<file path="src/rtl/sru_sched_pkg.sv">
// Shared types and defaults for the SRU spike scheduler.
package sru_sched_pkg;

    localparam int unsigned DEF_NUM_IN  = 16;
    localparam int unsigned DEF_W_WIDTH = 16;

    typedef enum logic [2:0] {
        IDLE,
        SCAN,
        ISSUE,
        DECAY,
        DONE
    } state_t;

    localparam logic PHASE_EXC = 1'b1;
    localparam logic PHASE_INH = 1'b0;

endpackage

</file>
<file path="src/rtl/sru_prio_enc.sv">
// Combinational lowest-set-bit finder over the pending-spike candidates.
module sru_prio_enc #(
    parameter int unsigned NUM_IN = 16,
    parameter int unsigned ADDR_W = $clog2(NUM_IN)
) (
    input  logic [NUM_IN-1:0] req,
    output logic              any,
    output logic [ADDR_W-1:0] idx
);

    // Descending scan so the lowest set index is the final assignment.
    always_comb begin
        any = |req;
        idx = '0;
        for (int i = int'(NUM_IN) - 1; i >= 0; i--) begin
            if (req[i]) begin
                idx = ADDR_W'(i);
            end
        end
    end

endmodule

</file>
<file path="src/rtl/sru_spike_scheduler.sv">
// Serialises one timestep's presynaptic spikes into SRU update steps:
// excitatory phase first, then inhibitory, one weight RAM read per spike.
module sru_spike_scheduler
    import sru_sched_pkg::*;
#(
    parameter int unsigned NUM_IN  = DEF_NUM_IN,
    parameter int unsigned W_WIDTH = DEF_W_WIDTH,
    parameter int unsigned ADDR_W  = $clog2(NUM_IN)
) (
    input  logic               clk,
    input  logic               reset,
    input  logic               ts_start,
    input  logic [NUM_IN-1:0]  spike_vec,
    input  logic [NUM_IN-1:0]  exc_mask,
    output logic               w_rd_en,
    output logic [ADDR_W-1:0]  w_addr,
    input  logic [W_WIDTH-1:0] w_rdata,
    output logic               sru_step,
    output logic [W_WIDTH-1:0] sru_wi,
    output logic               sru_E_plus,
    output logic               sru_Ein,
    output logic               busy,
    output logic               done,
    output logic               ts_overrun
);

    state_t              state, state_n;
    logic                phase, phase_n;
    logic                issued, issued_n;
    logic [NUM_IN-1:0]   pend, pend_n;
    logic [NUM_IN-1:0]   emask, emask_n;

    logic                step_n, eplus_n, ein_n, busy_n, done_n, ovr_n;
    logic [W_WIDTH-1:0]  wi_n;
    logic                rd_en_n;
    logic [ADDR_W-1:0]   addr_n;

    logic [NUM_IN-1:0]   cand_n;
    logic                enc_any;
    logic [ADDR_W-1:0]   enc_idx;

    // Next-state and next-output logic.
    always_comb begin
        state_n  = state;
        phase_n  = phase;
        issued_n = issued;
        pend_n   = pend;
        emask_n  = emask;
        step_n   = 1'b0;
        eplus_n  = 1'b0;
        ein_n    = sru_Ein;
        wi_n     = sru_wi;
        busy_n   = busy;
        done_n   = 1'b0;
        ovr_n    = ts_start && (state != IDLE);

        case (state)
            IDLE: begin
                if (ts_start) begin
                    pend_n   = spike_vec;
                    emask_n  = exc_mask;
                    phase_n  = PHASE_EXC;
                    issued_n = 1'b0;
                    busy_n   = 1'b1;
                    state_n  = SCAN;
                end
            end
            SCAN: begin
                // w_rd_en was registered from this cycle's candidates, so it doubles as "candidate found".
                if (w_rd_en) begin
                    pend_n  = pend & ~(NUM_IN'(1) << w_addr);
                    state_n = ISSUE;
                end else if (!issued) begin
                    state_n = DECAY;
                end else if (phase == PHASE_EXC) begin
                    phase_n  = PHASE_INH;
                    issued_n = 1'b0;
                end else begin
                    state_n = DONE;
                    busy_n  = 1'b0;
                    done_n  = 1'b1;
                end
            end
            ISSUE: begin
                step_n   = 1'b1;
                eplus_n  = 1'b1;
                ein_n    = phase;
                wi_n     = w_rdata;
                issued_n = 1'b1;
                state_n  = SCAN;
            end
            DECAY: begin
                step_n = 1'b1;
                ein_n  = phase;
                wi_n   = '0;
                if (phase == PHASE_EXC) begin
                    phase_n  = PHASE_INH;
                    issued_n = 1'b0;
                    state_n  = SCAN;
                end else begin
                    state_n = DONE;
                    busy_n  = 1'b0;
                    done_n  = 1'b1;
                end
            end
            DONE: begin
                state_n = IDLE;
            end
            default: begin
                state_n = IDLE;
            end
        endcase
    end

    // Look ahead one cycle so the RAM read strobe is already registered in the SCAN cycle.
    assign cand_n = pend_n & ((phase_n == PHASE_EXC) ? emask_n : ~emask_n);

    sru_prio_enc #(
        .NUM_IN (NUM_IN),
        .ADDR_W (ADDR_W)
    ) u_prio_enc (
        .req (cand_n),
        .any (enc_any),
        .idx (enc_idx)
    );

    assign rd_en_n = (state_n == SCAN) && enc_any;
    assign addr_n  = rd_en_n ? enc_idx : w_addr;

    always_ff @(posedge clk or posedge reset) begin
        if (reset) begin
            state      <= IDLE;
            phase      <= PHASE_INH;
            issued     <= 1'b0;
            pend       <= '0;
            emask      <= '0;
            w_rd_en    <= 1'b0;
            w_addr     <= '0;
            sru_step   <= 1'b0;
            sru_wi     <= '0;
            sru_E_plus <= 1'b0;
            sru_Ein    <= 1'b0;
            busy       <= 1'b0;
            done       <= 1'b0;
            ts_overrun <= 1'b0;
        end else begin
            state      <= state_n;
            phase      <= phase_n;
            issued     <= issued_n;
            pend       <= pend_n;
            emask      <= emask_n;
            w_rd_en    <= rd_en_n;
            w_addr     <= addr_n;
            sru_step   <= step_n;
            sru_wi     <= wi_n;
            sru_E_plus <= eplus_n;
            sru_Ein    <= ein_n;
            busy       <= busy_n;
            done       <= done_n;
            ts_overrun <= ovr_n;
        end
    end

endmodule

</file>
<file path="config.mk">
export PLATFORM = asap7
export DESIGN_NAME = sru_spike_scheduler
export DESIGN_NICKNAME = d
export VERILOG_FILES = /design/src/rtl/sru_sched_pkg.sv /design/src/rtl/sru_prio_enc.sv /design/src/rtl/sru_spike_scheduler.sv
export SDC_FILE = /design/constraint.sdc
export NUM_CORES = 1
export LEC_CHECK = 0
export ABC_AREA = 1
export BUFFER_PORTS_ARGS = -buffer_cell BUFx2_ASAP7_75t_R
export CORE_AREA = 1 1 11.4 11.6
export CORNER = TC
export CTS_CLUSTER_DIAMETER = 8
export CTS_CLUSTER_SIZE = 16
export DETAILED_ROUTE_END_ITERATION = 7
export DIE_AREA = 0 0 12.4 12.6
export PLACE_DENSITY = 0.8
export SETUP_SLACK_MARGIN = 40.0
export SLEW_MARGIN = 20
export SYNTH_ARGS = -nofsm -noshare
export SYNTH_HDL_FRONTEND = slang
export SYNTH_HIERARCHICAL = 1
export SYNTH_MINIMUM_KEEP_SIZE = 0
export SYNTH_SLANG_ARGS = --single-unit
</file>
<file path="constraint.sdc">
# times in ps, capacitances in fF
create_clock -name clk -period 585 [get_ports clk]
set_input_delay 87.75 -clock clk [delete_from_list [all_inputs] [get_ports clk]]
set_output_delay 87.75 -clock clk [all_outputs]
set_load 1 [all_outputs]
</file>
==> impl_metrics.toml, run 1 <==
[outcome]
status = "finished clean"

[clock_tree]
cts.htree.levels = 3
clkTransAtPathRegs_ps = 34
cts_sinks = 63
clk_path_buf_depth = 2
clock_latency_ps = 66
cts_hold_buf = 0
root_buffer = "BUFx2"
cts_buffers = 9
cts_tree = "done"
cts_resized = 0

[timing]
finClkSkew_ps = 6.15
tns_ps = 0
hold_viol = 0
fin_crit_sh_pct = 87.4
relSlewSlack_pct = 53.1
rsz0062_at_grt = "false"
fmax_mhz = 1960
post-route-min-period_ps = 511
drv_slew = 0
worstMarginPinSlew_ps = 150
setup_viol = 0

[synthesis]
synth_area_um2 = 59.7
synth_cell_types = 34
yosys_warnings = 33
yosysTopAreaCell = "DFFASRHQNx1"
synth_top_area_share_pct = 40.0
seq_area_frac_synth_pct = 40.0
yosys-top-cells-area = "DFFASRHQNx1 40%, NOR2x1 9.5%, AOI21x1 7.8%"
synth.avg_cell_area_um2 = 0.140
yosys_register_bits = 63
synthCells = 427

[detailed_routing]
first_pass_iters = 4
viasPerCell = 6.26
route.m3.wl_um = 587
drc = 0
wl_m4_um = 116
wl_um = 1140
drt-m2-wl_um = 389
wire_per_inst_um = 1.75
drt_iter0_markers = 70
ant_nets = 0
vias = 4069

[power_and_ir_drop]
p_leak_nw = 42.5
power_density_nw_per_um2 = 13000
vdd_drop_max_mv = 5.74

[floorplanning]
die_x_um = 12.4
pin_count = 78
initial_core_util_pct = 56.1
num_rows = 38
coreArea_um2 = 106
die_area_um2 = 156
fp.dieH_um = 12.6

[worst_setup_path]
crit_type = "flop to flop"
startpoint_type = "flop"
arrival_ps = 574
cp-end-kind = "flop"
worstPathMaxFanout = 17
required_ps = 647
reg2reg_from = "w_rd_en$_DFF_PP0_"
worstSetupStartpoint = "w_rd_en$_DFF_PP0_"

[global_routing]
grt_max_degree = 44
grt-ovfl-total = 0
grt_pass1_wl_um = 1830
track_usage_pct = 9.22
grt_pass1_vias = 3888

[place]
hpwlAfterDp_um = 900
numPortBuffers = 77
placed_cell_area_um2 = 68.6
gp_congestion = 0.572

[finish]
nNetsFinal = 620
drive_gt1_share_pct = 23.2
final_cell_area_um2 = 70.6
area_growth_pct = 18.3
diodes = 0
fillers = 597

[run]
max_cap_violations = 0

[worst_hold_path]
hold_class = "input pin to async pin"
## layout by cell type, fill, tap and decap left out, drive strengths merged
| cell type | netlist | routed |
|---|---|---|
| INV | 83 | 87 |
| NAND3 | 19 | 19 |
| NAND2 | 32 | 32 |
| BUF | 19 | 100 |
| AND3 | 23 | 23 |
| AO21 | 3 | 3 |
| AOI21 | 40 | 40 |
| OA211 | 2 | 2 |
| TIEHI | 1 | 63 |
| AO32 | 1 | 1 |
| AO22 | 16 | 16 |
| AOI22 | 1 | 1 |
| NOR2 | 66 | 66 |
| OAI21 | 29 | 29 |
| AND2 | 3 | 3 |
| AND5 | 1 | 1 |
| OAI22 | 1 | 1 |
| AOI211 | 1 | 1 |
| NOR3 | 19 | 19 |
| DFFASRHQN | 63 | 63 |
| OR4 | 3 | 3 |
| AND4 | 1 | 1 |
## where the power goes
group          switching (mW)  internal, mW  leakage, nW
sequential             0.0304         0.213         10.7
clock                  0.0488        0.0344         1.65
combinational           0.383         0.207         30.1
total                   0.462         0.455         42.5
## state kept, by name, indices dropped and copies added (netlist names)
name	count
busy	1
done	1
emask	16
issued	1
pend	16
phase	1
sru_E_plus	1
sru_Ein	1
sru_step	1
sru_wi	16
state	2
ts_overrun	1
w_addr	4
w_rd_en	1
## area by class of cell
class	instances	area (um^2)	area share, %
Clock buffer	12	1.14	1.61
Inverter	83	3.94	5.58
Clock inverter	4	0.321	0.454
Tie cell	63	2.76	3.90
Timing Repair Buffer	88	6.75	9.56
Tap cell	76	2.22	3.14
Multi-Input combinational cell	261	29.6	41.9
Sequential cell	63	23.9	33.8
## final timing paths
path	endpoint	slack, ps	cells past startpoint
max in group asynchronous	emask[12]$_DFF_PP0_	433	3
min in group clk	sru_wi[9]$_DFFE_PP0P_	36	2
setup reg to reg	w_addr[3]$_DFFE_PP0P_	74	16
setup / recovery	w_addr[3]$_DFFE_PP0P_	74	16
hold reg to reg	busy$_DFFE_PP0P_	55	1
hold / removal	sru_wi[8]$_DFFE_PP0P_	35	2
## kinds of logic after synthesis
logic type	Yosys count	synth area share, %
AO/OA/AOI/OAI	94	18.8
AND/OR/NAND/NOR	167	30.8
buffers and inverters	102	10.3
other	1	0.0733
flip-flops	63	40.0
## metrics by stage
step           util, %  hold slack (ps)  power, mW  std cells  setup WS [ps]
2_1_floorplan        -             54.8      0.770        489            117
3_3_place_gp      64.5             56.6      0.821        629           54.4
3_5_place_dp      64.5             57.6      0.832        629           43.4
4_1_cts           65.8             33.9      0.912        645           50.5
5_1_grt           66.4             28.5      0.958        650           51.0
6_report          66.4             34.8      0.917        650           73.8
## Yosys cell counts (all sizes together)
cell type / number
NOR3: 19
NAND2: 32
TIEHI: 1
AND5: 1
AOI21: 40
BUF: 19
AO22: 16
OA211: 2
AOI22: 1
AND3: 23
NAND3: 19
INV: 83
DFFASRHQN: 63
AO21: 3
AOI211: 1
AND2: 3
AO32: 1
AND4: 1
NOR2: 66
OR4: 3
OAI22: 1
OAI21: 29
## worst max-delay path, stage by stage (launching register included)
cell and delay, ps:
DFFASRHQNx1 89, INVx3 19, NOR2x1 25, OAI21x1 18, OAI21x1 11, BUFx3 51
INVx6 39, NAND2x1 26, AOI21x1 17, OR4x1 46, OR4x1 41, INVx1 14
NAND2x1 13, OAI21x1 22, AOI21x1 36, NAND2x1 21, NAND2x1 11
## what timing repair did
action | 4_1_cts | 5_1_grt
setup endpoints to repair | 0 | 4
hold endpoints to repair | 0 | 0
setup buffers | 0 | 5
## layer usage
layer,track usage [%],vias to the layer above,share of wire (%)
M7,0,-,0
M6,0,0,0
M5,3.49,0,4.0
M4,3.08,47,10
M3,19.1,239,52
M2,19.5,2193,34
M1,-,1590,-
Note: power is estimated with default switching activity, not from simulation.
==> run 2, diff against run 1 <==
--- a/config.mk
+++ b/config.mk
@@ -7,17 +7,15 @@
 export LEC_CHECK = 0
 export ABC_AREA = 1
 export BUFFER_PORTS_ARGS = -buffer_cell BUFx2_ASAP7_75t_R
-export CORE_AREA = 1 1 11.4 11.6
+export CORE_AREA = 1 1 10.8 11
 export CORNER = TC
 export CTS_CLUSTER_DIAMETER = 8
 export CTS_CLUSTER_SIZE = 16
 export DETAILED_ROUTE_END_ITERATION = 7
-export DIE_AREA = 0 0 12.4 12.6
+export DIE_AREA = 0 0 11.8 12
 export PLACE_DENSITY = 0.8
 export SETUP_SLACK_MARGIN = 40.0
 export SLEW_MARGIN = 20
 export SYNTH_ARGS = -nofsm -noshare
 export SYNTH_HDL_FRONTEND = slang
-export SYNTH_HIERARCHICAL = 1
-export SYNTH_MINIMUM_KEEP_SIZE = 0
 export SYNTH_SLANG_ARGS = --single-unit
==> impl_metrics.toml, run 2 <==
[detailed_routing]
drt_iter0_markers = 87
wire_per_inst_um = 1.80
route.m3.wl_um = 513
wl_um = 1030
first_pass_iters = 4
wl_m4_um = 113
drc = 0
vias = 3625
drt-m2-wl_um = 342
ant_nets = 0
viasPerCell = 6.33

[finish]
area_growth_pct = 20.1
layout_commonest_cell = "BUFx2"
top_regs = "emask: 16 flops, pend: 16 flops, sru_wi: 16 flops"
fillers = 533
mostFrequentLayoutCells = "86 x BUFx2, 63 x DFFASRHQNx1, 63 x TIEHIx1"
nNetsFinal = 547
drive_gt1_share_pct = 28.5
diodes = 0
final_cell_area_um2 = 62.6

[outcome]
status = "finished clean"

[synthesis]
synth_area_um2 = 52.1
synth_top_area_share_pct = 45.8
ys_top_cells_by_count = "63 x DFFASRHQNx1, 54 x INVx1, 40 x NOR2x1"
yosys_warnings = 1
yosysMostFrequentCell = "DFFASRHQNx1"
yosys_register_bits = 63
synth_cell_types = 32
seq_area_frac_synth_pct = 45.8
synthCells = 362
yosysTopAreaCell = "DFFASRHQNx1"
yosys-top-cells-area = "DFFASRHQNx1 46%, NOR2x1 6.7%, INVx1 4.5%"
synthArstFlopShare_pct = 100
yosys_most_used_dff = "DFFASRHQNx1"
synth.avg_cell_area_um2 = 0.144

[run]
max_cap_violations = 0

[worst_setup_path]
reg2reg_from = "state[1]$_DFF_PP0_"
required_ps = 629
cp-end-kind = "flop"
arrival_ps = 554
crit_type = "flop to flop"
startpoint_type = "flop"
worstPathMaxFanout = 12
worstSetupStartpoint = "state[1]$_DFF_PP0_"

[floorplanning]
fp.dieH_um = 12
coreArea_um2 = 95.0
die_area_um2 = 142
die_x_um = 11.8
num_rows = 36
pin_count = 78
initial_core_util_pct = 54.9

[place]
gp_congestion = 0.530
hpwlAfterDp_um = 806
placed_cell_area_um2 = 61.1
numPortBuffers = 77

[global_routing]
grt-ovfl-total = 0
track_usage_pct = 9.10
grt_pass1_wl_um = 1660
grt_pass1_vias = 3564
grt_max_degree = 64

[clock_tree]
cts_setup_buffers = 0
cts_resized = 0
root_buffer = "BUFx2"
cts_hold_buf = 0
cts_sinks = 63
clock_latency_ps = 65
cts_buffers = 9
clk_path_buf_depth = 2
cts.htree.levels = 3
clkTransAtPathRegs_ps = 39
cts_tree = "done"

[power_and_ir_drop]
switching_share_pct = 45.2
internal_power_mw = 0.483
pwr-share-comb_pct = 62.0
vdd_drop_max_mv = 3.75
seqPwrFrac_pct = 28.2
power_density_nw_per_um2 = 14100
p_leak_nw = 37.9
clkPwrFrac_pct = 9.7
power_switching_mw = 0.399

[timing]
fmax_mhz = 1960
setup_viol = 0
finClkSkew_ps = 6.93
rsz0062_at_grt = "false"
fin_crit_sh_pct = 87.1
hold_viol = 0
post-route-min-period_ps = 510
drv_slew = 0
relSlewSlack_pct = 40.1
tns_ps = 0
worstMarginPinSlew_ps = 192

[worst_hold_path]
hold_class = "input pin to flop"
hold_start = "w_rdata[3]"
[run 2: changes by cell type in the layout (fill, tap and decap cells not counted), moves of 6 or more]
cell     before  now
NAND3x1      18    1
BUFx3         8    2
OAI21x1      29   17
AO21x1        3   21
OR3x1         0   12
AND3x1       23   11
NOR3x1       18    4
AND2x2        3   11
INVx1        72   53
NOR2x1       65   40
AOI21x1      40   18
XOR2x1        0    8
NAND2x2      10    4
AO21x2        0    6
[run 2: logic make-up after synthesis]
family	Yosys count	synth area share [%]
compound gates	95	20.4
xor+xnor	13	4.22
buf+inv	78	8.59
flops	63	45.8
other cells	1	0.0839
simple gates	112	20.9
[run 2: routing by layer]
layer / track usage, % / part of all wire (%) / up-vias
M1: - / - / 1359
M2: 19.6 / 33 / 1978
M3: 18.5 / 50 / 229
M4: 2.66 / 11 / 59
M5: 3.94 / 5.9 / 0
M6: 0 / 0 / 0
M7: 0 / 0 / -
[run 2: area by class of cell]
type / count / area (um^2) / area share [%]
Clock inverter: 5 / 0.467 / 0.745
Timing Repair Buffer: 80 / 5.93 / 9.48
Multi-Input combinational cell: 220 / 23.7 / 37.9
Tie cell: 63 / 2.76 / 4.40
Sequential cell: 63 / 23.9 / 38.1
Inverter: 59 / 2.68 / 4.29
Clock buffer: 11 / 1.06 / 1.70
Tap cell: 72 / 2.10 / 3.35
[run 2: metrics by stage]
stage | total power [mW] | instances | util, % | setup WS, ps | hold WS (ps)
final | 0.881 | 573 | 65.9 | 75.5 | 33.7
after global routing | 0.916 | 573 | 65.9 | 60.9 | 27.5
after CTS | 0.883 | 573 | 65.9 | 80.9 | 31.8
after detailed placement | 0.799 | 557 | 64.3 | 87.4 | 57.4
after global placement | 0.791 | 557 | 64.3 | 93.2 | 55.5
after floorplan | 0.734 | 424 | - | 167 | 52.6
[run 2: worst max-delay path, stage by stage, from the launching register on]
cell and delay [ps]:
DFFASRHQNx1 103, AND3x1 79, NAND2x1 66, AOI21x1 57
XOR2x1 34, NAND2x1 17, AND2x2 26, AND2x4 21
AND2x2 20, AOI21x1 30, NAND2x1 18, OAI21x1 16
[run 2: power by group through the flow]
stage          combinational (mW)  clock, mW  sequential (mW)
2_1_floorplan               0.487          0            0.247
3_3_place_gp                0.538          0            0.252
3_5_place_dp                0.545          0            0.254
4_1_cts                     0.548     0.0865            0.249
5_1_grt                     0.574     0.0901            0.252
6_report                    0.547     0.0858            0.249
[run 2: path summary, 6_finish.rpt]
check	to	slack, ps	cells past startpoint
setup / recovery	w_addr[0]$_DFFE_PP0P_	75	11
setup reg to reg	w_addr[0]$_DFFE_PP0P_	75	11
min in group asynchronous	sru_wi[0]$_DFFE_PP0P_	69	3
hold / removal	sru_wi[3]$_DFFE_PP0P_	34	2
max in group asynchronous	state[0]$_DFF_PP0_	464	3
hold reg to reg	busy$_DFFE_PP0P_	55	1
==> run 3, diff against run 2 <==
--- a/config.mk
+++ b/config.mk
@@ -7,13 +7,15 @@
 export LEC_CHECK = 0
 export ABC_AREA = 1
 export BUFFER_PORTS_ARGS = -buffer_cell BUFx2_ASAP7_75t_R
-export CORE_AREA = 1 1 10.8 11
+export CELL_PAD_IN_SITES_DETAIL_PLACEMENT = 1
+export CELL_PAD_IN_SITES_GLOBAL_PLACEMENT = 1
+export CORE_AREA = 1 1 11.9 12.1
 export CORNER = TC
 export CTS_CLUSTER_DIAMETER = 8
 export CTS_CLUSTER_SIZE = 16
 export DETAILED_ROUTE_END_ITERATION = 7
-export DIE_AREA = 0 0 11.8 12
-export PLACE_DENSITY = 0.8
+export DIE_AREA = 0 0 12.9 13.1
+export PLACE_DENSITY_LB_ADDON = 0.1
 export SETUP_SLACK_MARGIN = 40.0
 export SLEW_MARGIN = 20
 export SYNTH_ARGS = -nofsm -noshare
==> impl_metrics.toml, run 3 (synthesized netlist as in run 2, its figures left out) <==
[outcome]
status = "finished clean"

[timing]
hold_viol = 0
fmax_mhz = 1960
tns_ps = 0
worstMarginPinSlew_ps = 214
setup_viol = 0
fin_crit_sh_pct = 87.3
drv_slew = 0
post-route-min-period_ps = 510
relSlewSlack_pct = 33.0
setup_ws_ps = 74.6
rsz0062_at_grt = "false"
finClkSkew_ps = 3.79

[finish]
nNetsFinal = 547
final_core_util_pct = 53.9
mostFrequentLayoutCells = "78 x BUFx2, 63 x DFFASRHQNx1, 63 x TIEHIx1"
top_regs = "emask: 16 flops, pend: 16 flops, sru_wi: 16 flops"
diodes = 0
drive_gt1_share_pct = 28.5
final_cell_area_um2 = 63.2
area_growth_pct = 21.2
layout_commonest_cell = "BUFx2"

[detailed_routing]
vias = 3566
route.m3.wl_um = 585
ant_nets = 0
first_pass_iters = 3
wl_m4_um = 78
drt-m2-wl_um = 414
drt_iter0_markers = 46
drc = 0
viasPerCell = 6.14
wl_um = 1140
wire_per_inst_um = 1.95

[floorplanning]
die_area_um2 = 169
coreArea_um2 = 117
initial_core_util_pct = 44.5
num_rows = 40
die_x_um = 12.9
pin_count = 78
fp.dieH_um = 13.1

[clock_tree]
cts_tree = "done"
clock_latency_ps = 63
cts_sinks = 63
cts.htree.levels = 3
cts_resized = 0
cts_hold_buf = 0
clk_path_buf_depth = 2
root_buffer = "BUFx4"
cts_buffers = 9
clkTransAtPathRegs_ps = 22
cts_setup_buffers = 0

[run]
max_cap_violations = 0

[global_routing]
track_usage_pct = 8.59
grt-ovfl-total = 0
grt_pass1_wl_um = 1800
grt_pass1_vias = 3638
grt_max_degree = 64

[worst_setup_path]
worstPathCellList = "AND3x1 -> NAND2x1 -> AOI21x1 -> XOR2x1 -> NAND2x1 -> AND2x2 -> AND2x4 -> AND2x2 -> AOI21x1 -> NAND2x1 -> OAI21x1"
path_buf_inv = 0
max_stage_delay_ps = 99
crit_type = "flop to flop"
arrival_ps = 556
cp-end-kind = "flop"
startpoint_type = "flop"
worstPathMaxFanout = 12
crit_top_cell = "NAND2x1"
cp_slowest_cell = "DFFASRHQNx1"
r2r_slack_ps = 75
required_ps = 630
cpLargestDelayFamily = "simple AND/OR/NAND/NOR gates"

[place]
pre_cts_ws_ps = 76.1
numPortBuffers = 77
gp_congestion = 0.547
placed_cell_area_um2 = 61.3
hpwlAfterDp_um = 877

[power_and_ir_drop]
p_total_mw = 0.900
power_density_nw_per_um2 = 14200
p_leak_nw = 38.4
vdd_drop_max_mv = 4.99

[worst_hold_path]
hold_class = "input pin to flop"
==> run 3: changes by cell type in the layout (fill, tap and decap cells not counted), sizes merged <==
cell,previous run,this run
INV,64,62
BUF,91,93
==> run 3: cell type report <==
cell class	instances	area, um^2
timing repair buffer	80	5.93
clock inverter	3	0.277
tie	63	2.76
clock buffer	13	1.57
multi-input combinational	220	23.7
sequential	63	23.9
inverter	59	2.68
fill	861	54.1
tap	80	2.33
==> run 3: power by group <==
part	leakage, nW	internal (mW)	total [mW]	switching, mW
combinational	25.5	0.236	0.549	0.313
sequential	10.6	0.213	0.250	0.0362
clock	2.33	0.0518	0.101	0.0494
==> run 3: per-layer routing <==
layer | share of wire (%) | GRT usage [%] | vias to the layer above
M7 | 0 | 0 | -
M6 | 0 | 0 | 0
M5 | 5.0 | 3.45 | 0
M4 | 6.9 | 2.39 | 60
M3 | 52 | 18.4 | 158
M2 | 36 | 17.8 | 1988
M1 | - | - | 1360
==> run 3: path summary, 6_finish.rpt <==
check	from	end	cells after the start
min	w_rdata[6]	sru_wi[6]$_DFFE_PP0P_	2
max	state[1]$_DFF_PP0_	w_addr[0]$_DFFE_PP0P_	11
min reg2reg	pend[11]$_DFF_PP0_	pend[11]$_DFF_PP0_	1
min in group asynchronous	reset	pend[11]$_DFF_PP0_	3
max reg2reg	state[1]$_DFF_PP0_	w_addr[0]$_DFFE_PP0P_	11
max in group asynchronous	reset	ts_overrun$_DFF_PP0_	3
==> run 3: per-stage QoR <==
step | hold WS, ps | std cells
final | 42.4 | 581
after global routing | 38.2 | 581
after CTS | 40.2 | 581
after detailed placement | 56.5 | 565
after global placement | 54.4 | 565
after floorplan | 52.6 | 424
==> run 3: worst register-to-register path, stage delays in order (launching register included) <==
cell and delay, ps:
DFFASRHQNx1 99, AND3x1 77, NAND2x1 70, AOI21x1 62, XOR2x1 37, NAND2x1 16, AND2x2 27, AND2x4 22
AND2x2 21, AOI21x1 30, NAND2x1 18, OAI21x1 15
